`config.mk`:
```
export PLATFORM = asap7
export DESIGN_NAME = alu_seq
export DESIGN_NICKNAME = d
export VERILOG_FILES = /design/src/rtl/alu_seq.sv
export SDC_FILE = /design/constraint.sdc
export NUM_CORES = 1
export LEC_CHECK = 0
export ABC_AREA = 1
export BUFFER_PORTS_ARGS = -buffer_cell BUFx3_ASAP7_75t_R
export CAP_MARGIN = 20
export CORE_ASPECT_RATIO = 1.5
export CORE_MARGIN = 3
export CORE_UTILIZATION = 57
export CORNER = TC
export CTS_CLUSTER_DIAMETER = 10
export DETAILED_ROUTE_END_ITERATION = 8
export GPL_TIMING_DRIVEN = 0
export PLACE_DENSITY = 0.86
export SLEW_MARGIN = 20
export SYNTH_ARGS = -nofsm -noshare
export SYNTH_HDL_FRONTEND = slang
export SYNTH_SLANG_ARGS = --single-unit
```
`constraint.sdc`:
```
# times in ps, capacitances in fF
create_clock -name clk -period 755 [get_ports clk]
set_input_delay 113.25 -clock clk [delete_from_list [all_inputs] [get_ports clk]]
set_output_delay 113.25 -clock clk [all_outputs]
set_load 0.5 [all_outputs]
```
`src/rtl/alu_seq.sv`:
```
// rtl/alu_seq.sv - parametrised sequential ALU with valid/ready handshakes
// Single-cycle ops resolve at accept; SLL and MUL iterate in EXEC before HOLD.
module alu_seq #(
    parameter int WIDTH = 32
) (
    input  logic             clk,
    input  logic             rst,
    input  logic             in_valid,
    output logic             in_ready,
    input  logic [WIDTH-1:0] a,
    input  logic [WIDTH-1:0] b,
    input  logic [2:0]       op,
    output logic             out_valid,
    input  logic             out_ready,
    output logic [WIDTH-1:0] result,
    output logic             zero,
    output logic             negative,
    output logic             carry,
    output logic             overflow,
    output logic             busy
);
    localparam int SHW = $clog2(WIDTH);
    localparam int CW  = SHW + 1;

    localparam logic [2:0] OP_ADD = 3'b000;
    localparam logic [2:0] OP_SUB = 3'b001;
    localparam logic [2:0] OP_AND = 3'b010;
    localparam logic [2:0] OP_OR  = 3'b011;
    localparam logic [2:0] OP_XOR = 3'b100;
    localparam logic [2:0] OP_SLT = 3'b101;
    localparam logic [2:0] OP_SLL = 3'b110;
    localparam logic [2:0] OP_MUL = 3'b111;

    typedef enum logic [1:0] {S_IDLE, S_EXEC, S_HOLD} state_t;

    state_t               r_state;
    state_t               w_next;
    logic                 r_is_mul;
    logic [WIDTH-1:0]     r_sh;
    logic [WIDTH-1:0]     r_mc;
    logic [2*WIDTH-1:0]   r_acc;
    logic [CW-1:0]        r_cnt;

    logic                 w_accept;
    logic [SHW-1:0]       w_shamt;
    logic [WIDTH:0]       w_sum_add;
    logic [WIDTH:0]       w_sum_sub;
    logic                 w_slt;
    logic [WIDTH:0]       w_mstep;
    logic [2*WIDTH-1:0]   w_acc_next;
    logic                 w_load;
    logic [WIDTH-1:0]     w_res;
    logic                 w_c;
    logic                 w_v;

    assign in_ready  = (r_state == S_IDLE) && !rst;
    assign busy      = (r_state != S_IDLE);
    assign out_valid = (r_state == S_HOLD);
    assign w_accept  = in_valid && in_ready;
    assign w_shamt   = b[SHW-1:0];

    assign w_sum_add = {1'b0, a} + {1'b0, b};
    assign w_sum_sub = {1'b0, a} + {1'b0, ~b} + {{WIDTH{1'b0}}, 1'b1};
    assign w_slt     = $signed(a) < $signed(b);

    // Right-shifting shift-add: the multiplier occupies the low half and drains out as the product fills in
    assign w_mstep    = {1'b0, r_acc[2*WIDTH-1:WIDTH]} + {1'b0, r_mc & {WIDTH{r_acc[0]}}};
    assign w_acc_next = {w_mstep, r_acc[WIDTH-1:1]};

    always_comb begin
        w_next = r_state;
        w_load = 1'b0;
        w_res  = '0;
        w_c    = 1'b0;
        w_v    = 1'b0;
        case (r_state)
            S_IDLE: begin
                if (w_accept) begin
                    if (op == OP_MUL || (op == OP_SLL && w_shamt != '0)) begin
                        w_next = S_EXEC;
                    end else begin
                        w_next = S_HOLD;
                        w_load = 1'b1;
                        case (op)
                            OP_ADD: begin
                                w_res = w_sum_add[WIDTH-1:0];
                                w_c   = w_sum_add[WIDTH];
                                w_v   = (a[WIDTH-1] == b[WIDTH-1]) && (w_sum_add[WIDTH-1] != a[WIDTH-1]);
                            end
                            OP_SUB: begin
                                w_res = w_sum_sub[WIDTH-1:0];
                                w_c   = w_sum_sub[WIDTH];
                                w_v   = (a[WIDTH-1] != b[WIDTH-1]) && (w_sum_sub[WIDTH-1] != a[WIDTH-1]);
                            end
                            OP_AND:  w_res = a & b;
                            OP_OR:   w_res = a | b;
                            OP_XOR:  w_res = a ^ b;
                            OP_SLT:  w_res = {{(WIDTH-1){1'b0}}, w_slt};
                            OP_SLL:  w_res = a;
                            default: w_res = '0;
                        endcase
                    end
                end
            end
            S_EXEC: begin
                if (r_cnt == CW'(1)) begin
                    w_next = S_HOLD;
                    w_load = 1'b1;
                    if (r_is_mul) begin
                        w_res = w_acc_next[WIDTH-1:0];
                        w_c   = |w_acc_next[2*WIDTH-1:WIDTH];
                        w_v   = |w_acc_next[2*WIDTH-1:WIDTH];
                    end else begin
                        w_res = {r_sh[WIDTH-2:0], 1'b0};
                        w_c   = r_sh[WIDTH-1];
                    end
                end
            end
            S_HOLD: begin
                if (out_ready) begin
                    w_next = S_IDLE;
                end
            end
            default: w_next = S_IDLE;
        endcase
    end

    always_ff @(posedge clk or posedge rst) begin
        if (rst) begin
            r_state  <= S_IDLE;
            r_is_mul <= 1'b0;
            r_sh     <= '0;
            r_mc     <= '0;
            r_acc    <= '0;
            r_cnt    <= '0;
        end else begin
            r_state <= w_next;
            if (r_state == S_IDLE && w_accept) begin
                r_is_mul <= (op == OP_MUL);
                r_sh     <= a;
                r_mc     <= b;
                r_acc    <= {{WIDTH{1'b0}}, a};
                r_cnt    <= (op == OP_MUL) ? CW'(WIDTH) : {1'b0, w_shamt};
            end else if (r_state == S_EXEC) begin
                r_cnt <= r_cnt - CW'(1);
                if (r_is_mul) begin
                    r_acc <= w_acc_next;
                end else begin
                    r_sh <= {r_sh[WIDTH-2:0], 1'b0};
                end
            end
        end
    end

    always_ff @(posedge clk or posedge rst) begin
        if (rst) begin
            result   <= '0;
            zero     <= 1'b0;
            negative <= 1'b0;
            carry    <= 1'b0;
            overflow <= 1'b0;
        end else if (w_load) begin
            result   <= w_res;
            zero     <= (w_res == '0);
            negative <= w_res[WIDTH-1];
            carry    <= w_c;
            overflow <= w_v;
        end
    end
endmodule
```
==> qor.yml, run 1 <==
cp_slowest_cell: "DFFASRHQNx1"
die_h_um: 33.6
clock.fmax_mhz: 1890
tns_ps: 0
p_total_uw: 1830
clkLatencyLatePin_ps: 84
fp-row-count: 101
drc: 0
post-route-period-util: 0.701
pin_count: 110
synth_cell_types: 40
ir_drop_uv: 2770
avgSynthCellArea_um2: 0.113
cp_num_buf_inv: 6
maxCapViolCount: 0
arrival_ps: 589
root_buffer: "BUFx8"
grt_pass1_vias: 22100
gp_congestion: 0.664
worst_hold_path_type: "in2async"
timing.final.ws_setup_ps: 225
cts_buffers: 17
syn_inst: 2555
setup_viol: 0
antenna_cells: 0
vias: 24000
htreeDepth: 4
crit_top_cell: "INVx1"
p_leak_uw: 0.233
grt_max_degree: 51
cts_setup_buffers: 0
finalCriticalPeriod_ps: 530
place_hpwl_mm: 7.12
p_per_area_nw_per_um2: 5780
grt_overflow: 0
regArea_um2: 65.2
ys.warnings.count: 1
routed_wl_mm: 8.42
drive_gt1_frac: 0.193
track_usage: 0.121
grt_setup_unrepaired: "false"
clockBufferDepth: 2
most-common-layout-cells: "393 x INVx1, 319 x NOR2x1, 315 x NAND2x1, 240 x OAI21x1, 220 x AOI21x1"
report.final.slew_viol_count: 0
post_cts_resized: 0
yosysSeqAreaShare: 0.226
worstPathRequired_ps: 814
postRouteAntennaNets: 0
end_kind: "flip-flop"
netlist_area_um2: 289
dpl_worst_slack_ps: 219
postCtsHoldBufs: 0
grt_first_pass_wirelength_mm: 12.3
critical_path.cell_chain: "INVx1 -> AND3x1 -> NAND3x1 -> INVx1 -> NAND2x1 -> INVx1 -> BUFx3 -> NOR2x1 -> BUFx2 -> BUFx2 -> OA21x2"
critical_path.max_fanout: 10
vias_per_cell: 7.93
finalClockSkew_ps: 10.3
whs_ps: 47.7
clk_pin_slew_ps: 15
tightest_slew_ps: 159
die_area_um2: 819
cts_tree: "done"
clock-sinks: 172
initial_utilization: 0.579
mostFrequentLayoutCell: "INVx1"
relSlewSlack: 0.504
core-area_um2: 499
portBuffers: 63
fp.dieW_um: 24.4
cpPeakStageDelay_ps: 72
criticalPathCategory: "reg2reg"
crit_family: "buffers and inverters"
ys_seq_elements: 172
area_growth_pct: 9.65
finalHoldViolCount: 0
utilization: 0.635
wl_per_cell_um: 2.78
drt_pre_antenna_iters: 4
status: "completed"
nNetsFinal: 2885
fillers: 2461
multi_input_comb_area_um2: 196
worstSetupStartpointType: "flip-flop"
drt_iter0_markers: 591
path summary, 6_finish.rpt:
kind                                       start                     end  slack (ps)  cells after the start
setup / recovery            r_cnt[0]$_DFFE_PP0P_  result[12]$_DFFE_PP0P_         225                     11
hold / removal                               rst   result[2]$_DFFE_PP0P_          48                      2
setup reg to reg            r_cnt[0]$_DFFE_PP0P_  result[12]$_DFFE_PP0P_         225                     11
hold reg to reg            result[5]$_DFFE_PP0P_   result[5]$_DFFE_PP0P_          57                      1
max in group asynchronous                    rst    r_mc[19]$_DFFE_PP0P_         548                      4
min in group clk           result[5]$_DFFE_PP0P_   result[5]$_DFFE_PP0P_          57                      1
synthesized netlist by cell type (all sizes together):
cell type,number,area (µm²)
INV,396,17.4
AND5,1,0.117
OA211,15,1.75
OA22,4,0.583
OR2,14,1.22
NAND3,22,3.53
DFFASRHQN,172,65.2
AO221,25,3.65
BUF,127,10.2
NOR2,331,29.7
AOI221,2,0.408
XOR2,82,13.2
NOR3,14,2.25
XNOR2,33,5.31
FA,3,0.612
OA21,62,6.33
AND2,72,6.30
AO22,1,0.131
NAND2,335,30.5
AND3,76,6.65
AOI21,220,25.7
TIEHI,1,0.0437
OAI21,240,28.0
OR3,32,2.84
AOI22,19,2.77
AO21,201,17.6
AO32,34,3.97
AND4,1,0.102
AOI211,5,0.875
OAI22,13,1.90
MAJ,2,0.262
cell type report:
| type | instances | share of cell area |
|---|---|---|
| Buffer | 127 | 0.0323 |
| Clock buffer | 20 | 0.0183 |
| Clock inverter | 12 | 0.00589 |
| Inverter | 396 | 0.0549 |
| Multi-Input combinational cell | 1859 | 0.619 |
| Sequential cell | 172 | 0.206 |
| Tap cell | 202 | 0.0186 |
| Tie cell | 172 | 0.0237 |
| Timing Repair Buffer | 66 | 0.0215 |
cells by family after synthesis:
kind of cell | after synthesis | synth area share
XOR/XNOR | 115 | 0.0639
buffers and inverters | 523 | 0.0955
adder cells (fa/ha/maj) | 5 | 0.00303
other | 1 | 0.000151
flip-flops | 172 | 0.226
AO/OA/AOI/OAI | 841 | 0.324
AND/OR/NAND/NOR | 898 | 0.288
per-layer routing:
metal	track usage	wire [µm]	vias to the layer above
M1	-	-	8656
M2	0.207	2050	12900
M3	0.284	4620	2080
M4	0.0226	979	372
M5	0.0677	754	8
M6	0	8	2
M7	0.00109	8	-
flip-flops by register name, summed over array words and instances (netlist names):
name      flops
r_mc         32
r_cnt         6
r_acc        64
carry         1
r_sh         32
r_is_mul      1
zero          1
result       32
r_state       2
overflow      1
power breakdown:
part	leakage (µW)	internal, µW	total, µW	switching [µW]
Sequential	0.0279	397	487	89.6
Combinational	0.194	423	1050	623
Clock	0.0106	172	300	128
Total	0.233	992	1830	840
stage by stage:
step,cell area (µm²),cells
after detailed placement,309,2994
final,317,3026
after floorplan,296,2726
after global routing,317,3026
after global placement,308,2991
after CTS,317,3026
Note: power is estimated with default switching activity, not from simulation.
==> inputs of run 2 (changes only) <==
--- a/config.mk
+++ b/config.mk
@@ -10,12 +10,12 @@
 export CAP_MARGIN = 20
 export CORE_ASPECT_RATIO = 1.5
 export CORE_MARGIN = 3
-export CORE_UTILIZATION = 57
+export CORE_UTILIZATION = 63
 export CORNER = TC
 export CTS_CLUSTER_DIAMETER = 10
 export DETAILED_ROUTE_END_ITERATION = 8
 export GPL_TIMING_DRIVEN = 0
-export PLACE_DENSITY = 0.86
+export PLACE_DENSITY = 0.9
 export SLEW_MARGIN = 20
 export SYNTH_ARGS = -nofsm -noshare
 export SYNTH_HDL_FRONTEND = slang
==> constraint.sdc (replaced) <==
# times in ps, capacitances in fF
create_clock -name clk -period 490 [get_ports clk]
set_input_delay 73.5 -clock clk [delete_from_list [all_inputs] [get_ports clk]]
set_output_delay 73.5 -clock clk [all_outputs]
set_load 0.5 [all_outputs]
==> run 2 against run 1 <==
- worst setup slack worse by 220 ps
- largest cell class unchanged
- routed wire length shrank 0.65%
- sequential share of layout area rose by 0.052 points
- highest routed layer unchanged
- critical endpoint is now result[10]$_DFFE_PP0P_
==> qor.yml, run 2 (same netlist as run 1, synthesis figures left out) <==
whs_ps: 6.28  # -41.4 ps
root_buffer: "BUFx8"
core-area_um2: 452  # -9.4%
drive_gt1_frac: 0.195  # +0.00128
status: "completed"
crit_family: "buffers and inverters"
arrival_ps: 542  # -47 ps
wl_per_cell_um: 2.77  # -0.39%
dr_wl_m3_mm: 4.58  # -0.95%
clockBufferDepth: 2  # unchanged
cp_slowest_cell: "DFFASRHQNx1"
grt_setup_unrepaired: "false"
clock.fmax_mhz: 2070  # +9.4%
rr_worst_depth: 12  # +1
worst_hold_path_type: "in2async"
post-route-period-util: 0.988  # +0.287
track_usage: 0.129  # +0.00796
cp_num_buf_inv: 6  # unchanged
crit_cells: 12  # +1
critical_path.max_fanout: 10  # unchanged
clkLatencyLatePin_ps: 83  # about the same
area_growth_pct: 9.38
startpoint: "r_cnt[0]$_DFFE_PP0P_"
criticalPathCategory: "reg2reg"
tns_ps: 0  # unchanged
most-common-layout-cells: "392 x INVx1, 319 x NOR2x1, 314 x NAND2x1, 240 x OAI21x1, 220 x AOI21x1"
endpoint: "result[10]$_DFFE_PP0P_"
finalClockSkew_ps: 9.33  # -0.954 ps
vias: 24300  # +1.4%
highest_layer: "M7"
report.final.slew_viol_count: 0  # unchanged
mostFrequentLayoutCell: "INVx1"
m4_length_um: 998  # +1.9%
htreeDepth: 4  # unchanged
setup_viol: 0  # unchanged
largest_reg_flops: 64  # unchanged
clock-sinks: 172  # unchanged
die_h_um: 32.2  # -4.0%
wl_m2_mm: 2.00  # -2.4%
cts_buffers: 17  # unchanged
p_per_area_nw_per_um2: 8940  # +55%
fp-row-count: 96  # -5.0%
top_register: "r_acc"
clk_pin_slew_ps: 15  # about the same
vias_per_cell: 8.07  # +1.7%
ff2ff_setup_slack_ps: 6  # -220 ps
pin_count: 110  # unchanged
rr_startpoint: "r_cnt[0]$_DFFE_PP0P_"
finalCriticalPeriod_ps: 484  # -45.5 ps
grt_pass1_vias: 22500  # +1.7%
fp.dieW_um: 23.5  # -3.7%
grt_overflow: 0  # unchanged
grt_max_degree: 73  # +43%
cpPeakStageDelay_ps: 73  # about the same
end_kind: "flip-flop"
finalHoldViolCount: 0  # unchanged
p_total_uw: 2830  # +54%
cts_tree: "done"
drt_pre_antenna_iters: 4  # unchanged
maxCapViolCount: 0  # unchanged
routed_wl_mm: 8.37  # -0.65%
die_area_um2: 757  # -7.5%
drc: 0  # unchanged
initial_utilization: 0.639  # +0.0603
r2r_end: "result[10]$_DFFE_PP0P_"
postRouteAntennaNets: 0  # unchanged
worstSetupStartpointType: "flip-flop"
gp_congestion: 0.674  # +1.5%
worstPathRequired_ps: 548  # -266 ps
ir_drop_uv: 3870  # +40%
p_leak_uw: 0.232  # about the same
nNetsFinal: 2887  # +0.069%
grt_first_pass_wirelength_mm: 12.3  # +0.11%
relSlewSlack: 0.533  # +0.0295
antenna_cells: 0  # unchanged
drt_iter0_markers: 573  # -3.0%
critical_path.cell_chain: "INVx1 -> AND3x1 -> NAND3x1 -> INVx1 -> NAND2x2 -> INVx2 -> BUFx3 -> NOR2x1 -> BUFx2 -> BUFx3 -> NAND2x1 -> OA21x2"
place_hpwl_mm: 7.07  # -0.72%
tightest_slew_ps: 149  # -9.43 ps
portBuffers: 63  # unchanged
run 2: cell types whose count changed in the layout (fill, tap and decap cells not counted):
cell	delta
INVx3	-1
INVx8	-1
BUFx2	+1
BUFx3	+3
INVx1	-1
NAND2x2	+1
BUFx8	+1
CKINVDCx6p67	-1
BUFx24	-1
INVx5	+4
NAND2x1	-1
INVx2	+1
CKINVDCx5p33	-1
INVx4	-2
run 2: how the worst min path moves through the flow:
stage	start	end	slack (ps)	depth (start not counted)
finish	rst	r_state[1]$_DFFE_PP0P_	6	2
global route	rst	result[13]$_DFFE_PP0P_	6	2
CTS	rst	result[13]$_DFFE_PP0P_	10	2
detailed placement	result[26]$_DFFE_PP0P_	result[26]$_DFFE_PP0P_	57	1
global placement	result[5]$_DFFE_PP0P_	result[5]$_DFFE_PP0P_	57	1
floorplan	result[26]$_DFFE_PP0P_	result[26]$_DFFE_PP0P_	55	1
run 2: routing by layer:
metal,vias up,track usage
M4,418,0.0249
M7,-,0.00403
M5,13,0.0705
M1,8659,-
M2,13000,0.218
M3,2205,0.304
M6,8,0.000159
run 2: report_power, final:
group	internal, µW	leakage, µW	switching, µW
registers	612	0.0279	136
clock network	269	0.0106	192
logic	654	0.194	962
total	1540	0.232	1290
run 2: cell type report:
| type | count | area, µm² |
|---|---|---|
| flip-flops and latches | 172 | 65.2 |
| fillers | 2240 | 136 |
| plain buffers | 127 | 10.2 |
| multi-input cells | 1859 | 196 |
| clock buffers | 22 | 6.04 |
| repair buffers | 68 | 6.65 |
| well taps | 192 | 5.60 |
| clock inverters | 10 | 1.18 |
| inverters | 396 | 17.4 |
| tie cells | 172 | 7.52 |
run 2: through the flow:
| step | worst slack, ps | instances | util | area, µm² |
|---|---|---|---|---|
| 4_1_cts | 3.70 | 3016 | 0.698 | 316 |
| 3_3_place_gp | -8.16 | 2981 | 0.680 | 307 |
| 3_5_place_dp | -12.7 | 2983 | 0.682 | 308 |
| 6_report | 5.85 | 3018 | 0.699 | 316 |
| 5_1_grt | 0.0531 | 3018 | 0.699 | 316 |
| 2_1_floorplan | 50.9 | 2726 | - | 296 |
run 2: timing repair:
item / in CTS / in global routing
endpoints found under the setup margin: 29 / 20
hold buffers: 0 / 0
pin swaps: 0 / 1
resized for setup: 1 / 1
cloned: 0 / 0
setup buffers: 1 / 2
==> inputs of run 3 (changes only) <==
--- a/config.mk
+++ b/config.mk
@@ -5,7 +5,7 @@
 export SDC_FILE = /design/constraint.sdc
 export NUM_CORES = 1
 export LEC_CHECK = 0
-export ABC_AREA = 1
+export ABC_AREA = 0
 export BUFFER_PORTS_ARGS = -buffer_cell BUFx3_ASAP7_75t_R
 export CAP_MARGIN = 20
 export CORE_ASPECT_RATIO = 1.5
==> constraint.sdc (replaced) <==
# times in ps, capacitances in fF
create_clock -name clk -period 490 [get_ports clk]
set_input_delay 24.5 -clock clk [delete_from_list [all_inputs] [get_ports clk]]
set_output_delay 24.5 -clock clk [all_outputs]
set_load 0.5 [all_outputs]
==> run 3 against run 2 <==
- the flow now finishes with violations (setup timing)
- clock-buffer cell count decreased by 4
- utilization increased by 2.2 points
- sequential power grew 7.0%
- routed wire length increased by 6.7%
- global-route usage is 0.60 points higher
- design area increased by 3.1%
- first-iteration DRC count is 35% higher
- combinational power rose by 19%
- critical path type unchanged
- critical endpoint is now overflow$_DFFE_PP0P_
- largest power group unchanged
==> qor.yml, run 3 <==
status: "finished, violations left"
violations: "setup timing"
syn_inst: 2391  # -6.4%
synth_cell_types: 47  # +18%
clock-sinks: 172  # unchanged
drt_iter0_markers: 776  # +35%
clockBufferDepth: 2  # unchanged
root_buffer: "BUFx8"
clkPwrFrac: 0.152  # -0.011
finalHoldViolCount: 0  # unchanged
finalClockSkew_ps: 10.8  # +1.50 ps
worstPathRequired_ps: 566  # +17 ps
grt_max_degree: 66  # -9.6%
top_register: "r_acc"
worst_hold_path_type: "in2reg"
setup_viol: 8  # +8
critical_path.cell_chain: "BUFx6f -> BUFx12f -> BUFx12f -> BUFx12f -> OR2x2 -> FAx1 -> INVx1 -> AO21x1 -> AO221x2 -> AO21x2 -> AO21x2 -> OA21x2 -> OA211x2 -> XNOR2x2 -> AND5x2 -> AND5x2 -> NOR2x2 -> OR3x1"
drive_gt1_frac: 0.406  # +0.212
synth_area_leaders: "DFFASRHQNx1 23%, XNOR2x2 6.3%, AO21x1 6.1%"
ir_drop_uv: 3840  # -0.87%
intPower_uw: 1840  # +20%
utilization: 0.721  # +0.0219
largest_reg_flops: 64  # unchanged
async_reset_ff_frac: 1.00  # unchanged
end_kind: "flip-flop"
tightest_slew_ps: 167  # +18.0 ps
yosysSeqAreaShare: 0.226  # +0.000262
core-area_um2: 452  # unchanged
p_sw_frac: 0.428  # -0.0286
synthAdderAreaFrac: 0.0294  # +0.0264
antenna_cells: 0  # unchanged
yosysMostFrequentCell: "AO21x1"
netlist_area_um2: 289  # -0.12%
cpPeakStageDelay_ps: 66  # -7 ps
critical_path.max_fanout: 4  # -6
place_area_um2: 311  # +0.72%
fin_area_um2: 326  # +3.1%
yosysTopAreaCellShare: 0.226  # +0.000262
mostFrequentLayoutCell: "BUFx2"
postRouteAntennaNets: 0  # unchanged
drt_pre_antenna_iters: 4  # unchanged
gp_congestion: 0.617  # -8.5%
arrival_ps: 679  # +136 ps
yosys.area_share.simple: 0.256  # -0.0320
post-route-period-util: 1.23  # +0.243
synth-xor-area-share: 0.0860  # +0.0221
ys.warnings.count: 1  # unchanged
power_frac_seq: 0.248  # -0.017
p_total_uw: 3220  # +14%
power.switching_uw: 1380  # +6.9%
yosys-top-cells-count: "200 x AO21x1, 199 x INVx1, 193 x BUFx2"
clkLatencyLatePin_ps: 85  # +3 ps
cts_tree: "done"
clock.fmax_mhz: 1660  # -20%
avgSynthCellArea_um2: 0.121  # +6.7%
cp_slowest_cell: "DFFASRHQNx1"
wl_per_cell_um: 3.04  # +9.7%
finalCriticalPeriod_ps: 603  # +119 ps
vias: 26200  # +7.8%
timing.final.ws_setup_ps: -113  # -119 ps
grt_first_pass_wirelength_mm: 13.0  # +5.5%
area_growth_pct: 12.9
place_hpwl_mm: 7.04  # -0.39%
synth_comb_area_leader: "compound AO/OA/AOI/OAI gates"
initial_utilization: 0.638  # -0.000741
criticalPathCategory: "reg2reg"
worstSetupStartpointType: "flip-flop"
crit_top_cell: "BUFx12f"
clk_pin_slew_ps: 17  # +2 ps
grt_overflow: 0  # unchanged
maxCapViolCount: 0  # unchanged
drc: 0  # unchanged
nNetsFinal: 2806  # -2.8%
most-common-layout-cells: "227 x BUFx2, 197 x AO21x1, 196 x INVx1, 178 x NAND2x1"
pwr-share-comb: 0.600  # +0.028
die_h_um: 32.2  # about the same
track_usage: 0.135  # +0.00596
cts_buffers: 17  # unchanged
grt_pass1_vias: 23900  # +6.3%
fp.dieW_um: 23.5  # about the same
grt_setup_unrepaired: "true"
synth_top_cell_by_area: "DFFASRHQNx1"
fp-row-count: 96  # unchanged
synth_ff_type: "DFFASRHQNx1"
relSlewSlack: 0.477  # -0.0563
htreeDepth: 4  # unchanged
p_per_area_nw_per_um2: 9890  # +11%
ys_seq_elements: 172  # unchanged
routed_wl_mm: 8.93  # +6.7%
synth_compound_area_frac: 0.317  # -0.00690
p_leak_uw: 0.262  # +13%
pin_count: 110  # unchanged
vias_per_cell: 8.93  # +11%
report.final.slew_viol_count: 0  # unchanged
die_area_um2: 756  # about the same
portBuffers: 81  # +29%
## run 3: layout make-up
| cell class | instances | area [µm²] |
|---|---|---|
| repair buffers | 153 | 13.5 |
| tie cells | 172 | 7.52 |
| flip-flops and latches | 172 | 65.2 |
| plain buffers | 211 | 16.6 |
| inverters | 200 | 8.86 |
| multi-input cells | 1805 | 200 |
| clock buffers | 18 | 5.51 |
| well taps | 192 | 5.60 |
| fillers | 2125 | 126 |
| clock inverters | 14 | 3.27 |
## run 3: final timing paths
check | to | depth (start not counted) | slack [ps] | start
setup / recovery | overflow$_DFFE_PP0P_ | 18 | -113 | r_acc[0]$_DFFE_PP0P_
hold / removal | r_mc[9]$_DFFE_PP0P_ | 4 | 4 | b[9]
setup reg to reg | overflow$_DFFE_PP0P_ | 18 | -113 | r_acc[0]$_DFFE_PP0P_
hold reg to reg | result[27]$_DFFE_PP0P_ | 1 | 56 | result[27]$_DFFE_PP0P_
max in group asynchronous | r_mc[6]$_DFFE_PP0P_ | 7 | 341 | rst
min in group asynchronous | r_acc[58]$_DFFE_PP0P_ | 5 | 7 | rst
## run 3: per-stage QoR
step	setup TNS (ps)	worst slack [ps]	cells	hold WS, ps
2_1_floorplan	-405	-121	2562	30.1
3_3_place_gp	-1120	-195	2835	50.1
3_5_place_dp	-1323	-208	2837	45.8
4_1_cts	-488	-135	2931	0.504
5_1_grt	-482	-128	2937	2.83
6_report	-372	-113	2937	3.98
## run 3: cells by family (layout without fill, tap and decap cells)
kind of cell             after synthesis  count (layout)
AND/OR/NAND/NOR                      802             802
AO/OA/AOI/OAI                        786             786
buffers and inverters                413             596
flip-flops                           172             172
XOR/XNOR                             154             154
adder cells (fa/ha/maj)               63              63
other                                  1             172
## run 3: layer usage
| metal | wire length (µm) | GRT usage | vias to the layer above | share of wire |
|---|---|---|---|---|
| M1 | - | - | 9054 | - |
| M2 | 2100 | 0.222 | 14000 | 0.24 |
| M3 | 4920 | 0.324 | 2689 | 0.55 |
| M4 | 1160 | 0.0309 | 498 | 0.13 |
| M5 | 741 | 0.0710 | 4 | 0.083 |
| M6 | 4 | 0 | 0 | 0.00045 |
| M7 | 0 | 0 | - | 0 |
## run 3: worst max-delay path: cells and delay by family (launching register included)
family | cells | cell delay (ps)
AOI/OAI and AO/OA | 6 | 201
and+or+nand+nor | 5 | 151
buffers and inverters | 5 | 104
DFF | 1 | 66
xor gates and xnor gates | 1 | 35
adders and majority gates | 1 | 32
## run 3: repair_timing
action,in CTS,in global routing
hold endpoints to repair,85,0
hold buffers,43,0
endpoints found under the setup margin,17,13
pin swaps,26,18
setup buffers,20,7
resized for setup,23,2
## run 3: power groups by stage
stage	logic [µW]	clock network [µW]	registers, µW
4_1_cts	1890	486	796
2_1_floorplan	1530	0	781
5_1_grt	1980	498	806
3_5_place_dp	1830	0	803
3_3_place_gp	1790	0	801
6_report	1930	490	800
